## src/rtl/uart_receiver.sv

```systemverilog
// UART receive stage: 16x oversampled, mid-bit sampled 8E1 frames
// (start, 8 data bits LSB first, even parity, stop) with its own baud divider.
module uart_receiver #(
    parameter int CLK_FREQ    = 50000000,
    parameter int SYNC_STAGES = 2
) (
    input  logic       clk,
    input  logic       reset,
    input  logic       Rx_EN,
    input  logic [2:0] baud_select,
    input  logic       Rx_D,
    output logic [7:0] Rx_DATA,
    output logic       Rx_VALID,
    output logic       Rx_PERROR,
    output logic       Rx_FERROR,
    output logic       Rx_BUSY,
    output logic [2:0] dbg_state
);

    // Handshake: Rx_VALID is a single-cycle strobe with no back-pressure;
    // Rx_DATA and the error flags are stable from that cycle until the
    // next confirmed start bit.

    typedef enum logic [2:0] {IDLE, START, DATA, PARITY, STOP} state_t;

    state_t                 state_q, state_d;
    logic [SYNC_STAGES-1:0] sync_q;
    logic                   rxs;
    logic [13:0]            cnt_q, cnt_d;
    logic [3:0]             tc_q, tc_d;
    logic [2:0]             idx_q, idx_d;
    logic [2:0]             baud_q, baud_d;
    logic [7:0]             shift_q, shift_d;
    logic                   perr_q, perr_d;
    logic                   armed_q, armed_d;
    logic [7:0]             data_q, data_d;
    logic                   valid_q, valid_d;
    logic                   pflag_q, pflag_d;
    logic                   fflag_q, fflag_d;
    logic                   tick;

    // Clocks per 1/16 bit for each baud code (50 MHz system clock).
    function automatic logic [13:0] div_of(input logic [2:0] sel);
        case (sel)
            3'd0:    div_of = 14'd10417;
            3'd1:    div_of = 14'd2604;
            3'd2:    div_of = 14'd651;
            3'd3:    div_of = 14'd326;
            3'd4:    div_of = 14'd163;
            3'd5:    div_of = 14'd81;
            3'd6:    div_of = 14'd54;
            default: div_of = 14'd27;
        endcase
    endfunction

    // Metastability synchronizer for the asynchronous serial line, idle-high preset.
    always_ff @(posedge clk or negedge reset) begin
        if (!reset) sync_q <= '1;
        else        sync_q <= {sync_q[SYNC_STAGES-2:0], Rx_D};
    end

    assign rxs = sync_q[SYNC_STAGES-1];

    // Sample tick fires once every DIV clocks while a frame is in progress.
    assign tick = (state_q != IDLE) && (cnt_q == 14'd0);

    // Next-state, counters, shift register and output registers.
    always_comb begin
        state_d = state_q;
        cnt_d   = cnt_q;
        tc_d    = tc_q;
        idx_d   = idx_q;
        baud_d  = baud_q;
        shift_d = shift_q;
        perr_d  = perr_q;
        armed_d = armed_q;
        data_d  = data_q;
        valid_d = 1'b0;
        pflag_d = pflag_q;
        fflag_d = fflag_q;

        if (state_q != IDLE) begin
            cnt_d = (cnt_q == 14'd0) ? div_of(baud_q) - 14'd1 : cnt_q - 14'd1;
        end

        if (!Rx_EN) begin
            state_d = IDLE;
            cnt_d   = '0;
            tc_d    = '0;
            idx_d   = '0;
            armed_d = rxs;
        end else begin
            case (state_q)
                IDLE: begin
                    cnt_d = '0;
                    tc_d  = '0;
                    idx_d = '0;
                    // armed only after the line has been seen high, so a held break never restarts
                    if (armed_q && !rxs) begin
                        state_d = START;
                        baud_d  = baud_select;
                        cnt_d   = div_of(baud_select) - 14'd1;
                        armed_d = 1'b0;
                    end else begin
                        armed_d = rxs;
                    end
                end
                START: if (tick) begin
                    if (tc_q == 4'd7) begin
                        tc_d = '0;
                        if (rxs) begin
                            state_d = IDLE;
                        end else begin
                            state_d = DATA;
                            idx_d   = '0;
                            pflag_d = 1'b0;
                            fflag_d = 1'b0;
                        end
                    end else begin
                        tc_d = tc_q + 4'd1;
                    end
                end
                DATA: if (tick) begin
                    if (tc_q == 4'd15) begin
                        tc_d           = '0;
                        shift_d[idx_q] = rxs;
                        if (idx_q == 3'd7) state_d = PARITY;
                        else               idx_d   = idx_q + 3'd1;
                    end else begin
                        tc_d = tc_q + 4'd1;
                    end
                end
                PARITY: if (tick) begin
                    if (tc_q == 4'd15) begin
                        tc_d    = '0;
                        perr_d  = rxs ^ (^shift_q);
                        state_d = STOP;
                    end else begin
                        tc_d = tc_q + 4'd1;
                    end
                end
                STOP: if (tick) begin
                    if (tc_q == 4'd15) begin
                        tc_d    = '0;
                        data_d  = shift_q;
                        pflag_d = perr_q;
                        fflag_d = ~rxs;
                        valid_d = ~perr_q & rxs;
                        armed_d = rxs;
                        state_d = IDLE;
                    end else begin
                        tc_d = tc_q + 4'd1;
                    end
                end
                default: state_d = IDLE;
            endcase
        end
    end

    // State and datapath registers.
    always_ff @(posedge clk or negedge reset) begin
        if (!reset) begin
            state_q <= IDLE;
            cnt_q   <= '0;
            tc_q    <= '0;
            idx_q   <= '0;
            baud_q  <= '0;
            shift_q <= '0;
            perr_q  <= 1'b0;
            armed_q <= 1'b0;
            data_q  <= '0;
            valid_q <= 1'b0;
            pflag_q <= 1'b0;
            fflag_q <= 1'b0;
        end else begin
            state_q <= state_d;
            cnt_q   <= cnt_d;
            tc_q    <= tc_d;
            idx_q   <= idx_d;
            baud_q  <= baud_d;
            shift_q <= shift_d;
            perr_q  <= perr_d;
            armed_q <= armed_d;
            data_q  <= data_d;
            valid_q <= valid_d;
            pflag_q <= pflag_d;
            fflag_q <= fflag_d;
        end
    end

    assign Rx_DATA   = data_q;
    assign Rx_VALID  = valid_q;
    assign Rx_PERROR = pflag_q;
    assign Rx_FERROR = fflag_q;
    assign Rx_BUSY   = (state_q != IDLE);
    assign dbg_state = state_q;

endmodule

```

## config.mk

```make
export PLATFORM = asap7
export DESIGN_NAME = uart_receiver
export DESIGN_NICKNAME = d
export VERILOG_FILES = /design/src/rtl/uart_receiver.sv
export SDC_FILE = /design/constraint.sdc
export NUM_CORES = 1
export LEC_CHECK = 0
export ABC_AREA = 1
export ABC_CLOCK_PERIOD_IN_PS = 280
export BUFFER_PORTS_ARGS = -buffer_cell BUFx3_ASAP7_75t_R
export CAP_MARGIN = 20
export CORE_UTILIZATION = 45
export CORNER = BC
export CTS_BUF_LIST = BUFx4_ASAP7_75t_R BUFx8_ASAP7_75t_R
export DETAILED_ROUTE_END_ITERATION = 8
export GPL_TIMING_DRIVEN = 1
export PLACE_DENSITY = 0.68
export SYNTH_ARGS = -nofsm -noshare
export SYNTH_HDL_FRONTEND = slang
export SYNTH_SLANG_ARGS = --single-unit
```

## constraint.sdc

```tcl
# times in ps, capacitances in fF
create_clock -name clk -period 280 [get_ports clk]
set_input_delay 56 -clock clk [delete_from_list [all_inputs] [get_ports clk]]
set_output_delay 56 -clock clk [all_outputs]
set_load 2 [all_outputs]
```

==> results.ini <==
[global_routing]
grt.total_usage_pct = 7.23
grt_pass1_wl_mm = 1.53
grt.overflow.total = 0
grt_max_degree = 51
first_global_vias = 3207

[clock_tree]
cts_resized = 0
htreeDepth = 2
hold_buffers = 0
cts_buffers = 5
clk_latency_ps = 45
clock-root-buffer = BUFx4
clkTransAtPathRegs_ps = 24
post_cts.repair.setup_buffers = 0
cts_buffer_depth = 2
cts_tree = done
numClockSinks = 50

[route]
via_per_inst = 6.14
vias = 3396
ant_nets = 0
detail_route.wl_per_cell_um = 1.64
detail_route.first_pass.iterations = 4
drtIter0Drc = 75
drt_wl_total_um = 908
remaining_drc_errors = 0

[final_layout]
fin_area_um2 = 58.0
layout-drive-gt1-share_pct = 23.4
stdcell_count = 553
diodes = 0
fin_nets = 481
area_delta_synth_final_pct = 13.4
fin_util_pct = 51.8

[critical_path]
cp_data_required_time_ps = 314
r2r_cells = 13
crit_end = cnt_q[10]$_DFF_PN0_
worstPathMaxFanout = 10
cp-end-kind = flip-flop
critPathKind = flip-flop to flip-flop
cp-startpoint = cnt_q[10]$_DFF_PN0_
ff2ff_setup_slack_ps = 26
start_kind = flip-flop
reg2reg_from = cnt_q[10]$_DFF_PN0_
worstPathArrival_ps = 288
r2r_end = cnt_q[10]$_DFF_PN0_

[place]
gp_congestion = 0.566
portBuffers = 21
dpl.hpwl_um = 703
placed_cell_area_um2 = 57.0
dp_cells = 545

[timing]
tightest_slew_ps = 124
rsz0062_at_grt = false
fmaxAchievable_mhz = 3940
fin_crit_sh_pct = 90.7
final-max-slew-violation-count = 0
relSlewSlack_pct = 61.2
finalSetupViolCount = 0
fin_tns_setup_ps = 0
finClkSkew_ps = 3.63
finalHoldViolCount = 0
period_needed_ps = 254

[synthesis]
synthesis.area_um2 = 51.2
synth_top_area_cell = DFFASRHQNx1
synth_flop_cell = DFFASRHQNx1
async_flop_share_pct = 100
yosys-top-cells-area = DFFASRHQNx1 37%, NAND2x1 7.9%, NOR2x1 6.3%, INVx1 6.1%, AOI21x1 5.0%
synth.top_cell.area_share_pct = 37.0
yosysUniqueCellTypes = 35
avgSynthCellArea_um2 = 0.127
yosys-top-cells-count = 71 x INVx1, 50 x DFFASRHQNx1, 46 x NAND2x1, 37 x NOR2x1
synth.most_common_cell = INVx1
ys_seq_area_share_pct = 37.0
synth_cells = 403
ys_seq_elements = 50
ys_warn_count = 1

[die]
dieArea_um2 = 160
fp.coreArea_um2 = 112
dieWidth_um = 12.7
ios = 22
die_h_um = 12.7
rows = 39
start_util_pct = 45.7

[power_and_ir_drop]
p_sw_share_pct = 51.6
ir_worst_vdd_mv = 7.99
power.leakage_nw = 31.9
p_per_area_mw_per_mm2 = 27300
p_int_uw = 766
pwr-share-seq_pct = 23.9
switchingPower_uw = 817
power_mw = 1.58
combPwrFrac_pct = 66.5
clkPwrFrac_pct = 9.6

[hold_path]
hold_class = primary input to flip-flop
hold_depth = 1

[job]
maxCapViolCount = 0

[run_status]
status = completed

## cell families after synthesis
family          Yosys count  share of synthesized area [%]
xor+xnor                 17                           5.44
compound gates           92                           19.0
other cells               1                         0.0855
flops                    50                           37.0
simple gates            156                           30.1
buf+inv                  87                           8.35
## state kept, by name, indices dropped and copies added, names as in the netlist
signal	count
baud_q	3
perr_q	1
sync_q	2
armed_q	1
dbg_state	3
Rx_PERROR	1
shift_q	8
tc_q	4
Rx_DATA	8
idx_q	3
Rx_FERROR	1
cnt_q	14
Rx_VALID	1
## cell type report
class | count | area (um^2)
tie cells | 50 | 2.19
flip-flops and latches | 50 | 19.0
clock inverters | 3 | 0.510
fillers | 624 | 54.0
repair buffers | 25 | 2.19
well taps | 78 | 2.27
inverters | 77 | 3.51
multi-input cells | 265 | 27.9
clock buffers | 5 | 0.510
## worst min path at each step
stage,end,start,slack [ps]
2_1_floorplan,sync_q[0]$_DFF_PN1_,reset,30
3_3_place_gp,sync_q[1]$_DFF_PN1_,sync_q[0]$_DFF_PN1_,31
3_5_place_dp,sync_q[1]$_DFF_PN1_,sync_q[0]$_DFF_PN1_,31
4_1_cts,sync_q[0]$_DFF_PN1_,Rx_D,6
5_1_grt,sync_q[0]$_DFF_PN1_,Rx_D,3
6_report,sync_q[0]$_DFF_PN1_,Rx_D,6
## power groups by stage
stage / registers, mW / clock network (mW) / logic, mW
finish: 0.378 / 0.152 / 1.05
global route: 0.382 / 0.163 / 1.10
CTS: 0.376 / 0.155 / 1.06
detailed placement: 0.383 / 0 / 1.05
global placement: 0.383 / 0 / 1.05
floorplan: 0.350 / 0 / 0.976
## critical path: stages, from the launching register on
cell	delay [ps]
DFFASRHQNx1	63
NAND2x2	19
NOR2x2	12
NAND2x2	12
NOR2x2	21
AOI21x1	24
NAND2x2	12
INVx2	9
NAND2x2	10
NOR2x2	14
NAND2x1	13
NOR2x1	11
NAND2x1	8
AOI21x1	10
## metal layers
| layer | track usage, % | vias to the layer above | wire (um) | share of wire (%) |
|---|---|---|---|---|
| M5 | 1.62 | 0 | 18 | 2.0 |
| M6 | 0 | 0 | 0 | 0 |
| M7 | 0 | - | 0 | 0 |
| M4 | 1.45 | 21 | 60 | 6.6 |
| M1 | - | 1354 | - | - |
| M2 | 18.2 | 1881 | 389 | 43 |
| M3 | 14.1 | 140 | 440 | 48 |
## cells in the final DEF (no fill, tap or decap)
master | netlist | layout
AO21x1 | 29 | 29
OA211x2 | 2 | 2
CKINVDCx6p67 | 0 | 1
AO22x1 | 2 | 2
OR4x1 | 2 | 2
TIEHIx1 | 1 | 50
DFFASRHQNx1 | 50 | 50
INVx4 | 1 | 2
AND2x2 | 13 | 13
BUFx4 | 0 | 5
OAI21x1 | 7 | 7
XOR2x1 | 3 | 3
INVx3 | 2 | 3
AO221x1 | 1 | 1
NAND2x2 | 10 | 10
AOI22x1 | 1 | 1
OA21x2 | 22 | 22
NOR3x2 | 1 | 1
OAI22x1 | 2 | 2
XNOR2x2 | 2 | 2
OR2x2 | 3 | 3
AO32x1 | 3 | 3
NOR2x2 | 7 | 7
XNOR2x1 | 1 | 1
BUFx3 | 2 | 25
AND3x1 | 29 | 29
OR3x1 | 1 | 1
XOR2x2 | 11 | 11
NAND3x1 | 3 | 3
AOI21x1 | 22 | 22
NOR2x1 | 37 | 37
INVx1 | 71 | 71
NAND2x1 | 46 | 46
INVx2 | 3 | 3
NOR3x1 | 4 | 4
AO22x2 | 1 | 1
## through the flow
step / setup WS [ps] / hold slack [ps]
after global routing: 15.0 / 3.48
after CTS: 27.2 / 5.75
after detailed placement: 28.7 / 31.5
after global placement: 34.5 / 31.5
after floorplan: 43.9 / 30.2
final: 26.2 / 5.62
No activity file was read; power rests on OpenSTA's default activity.
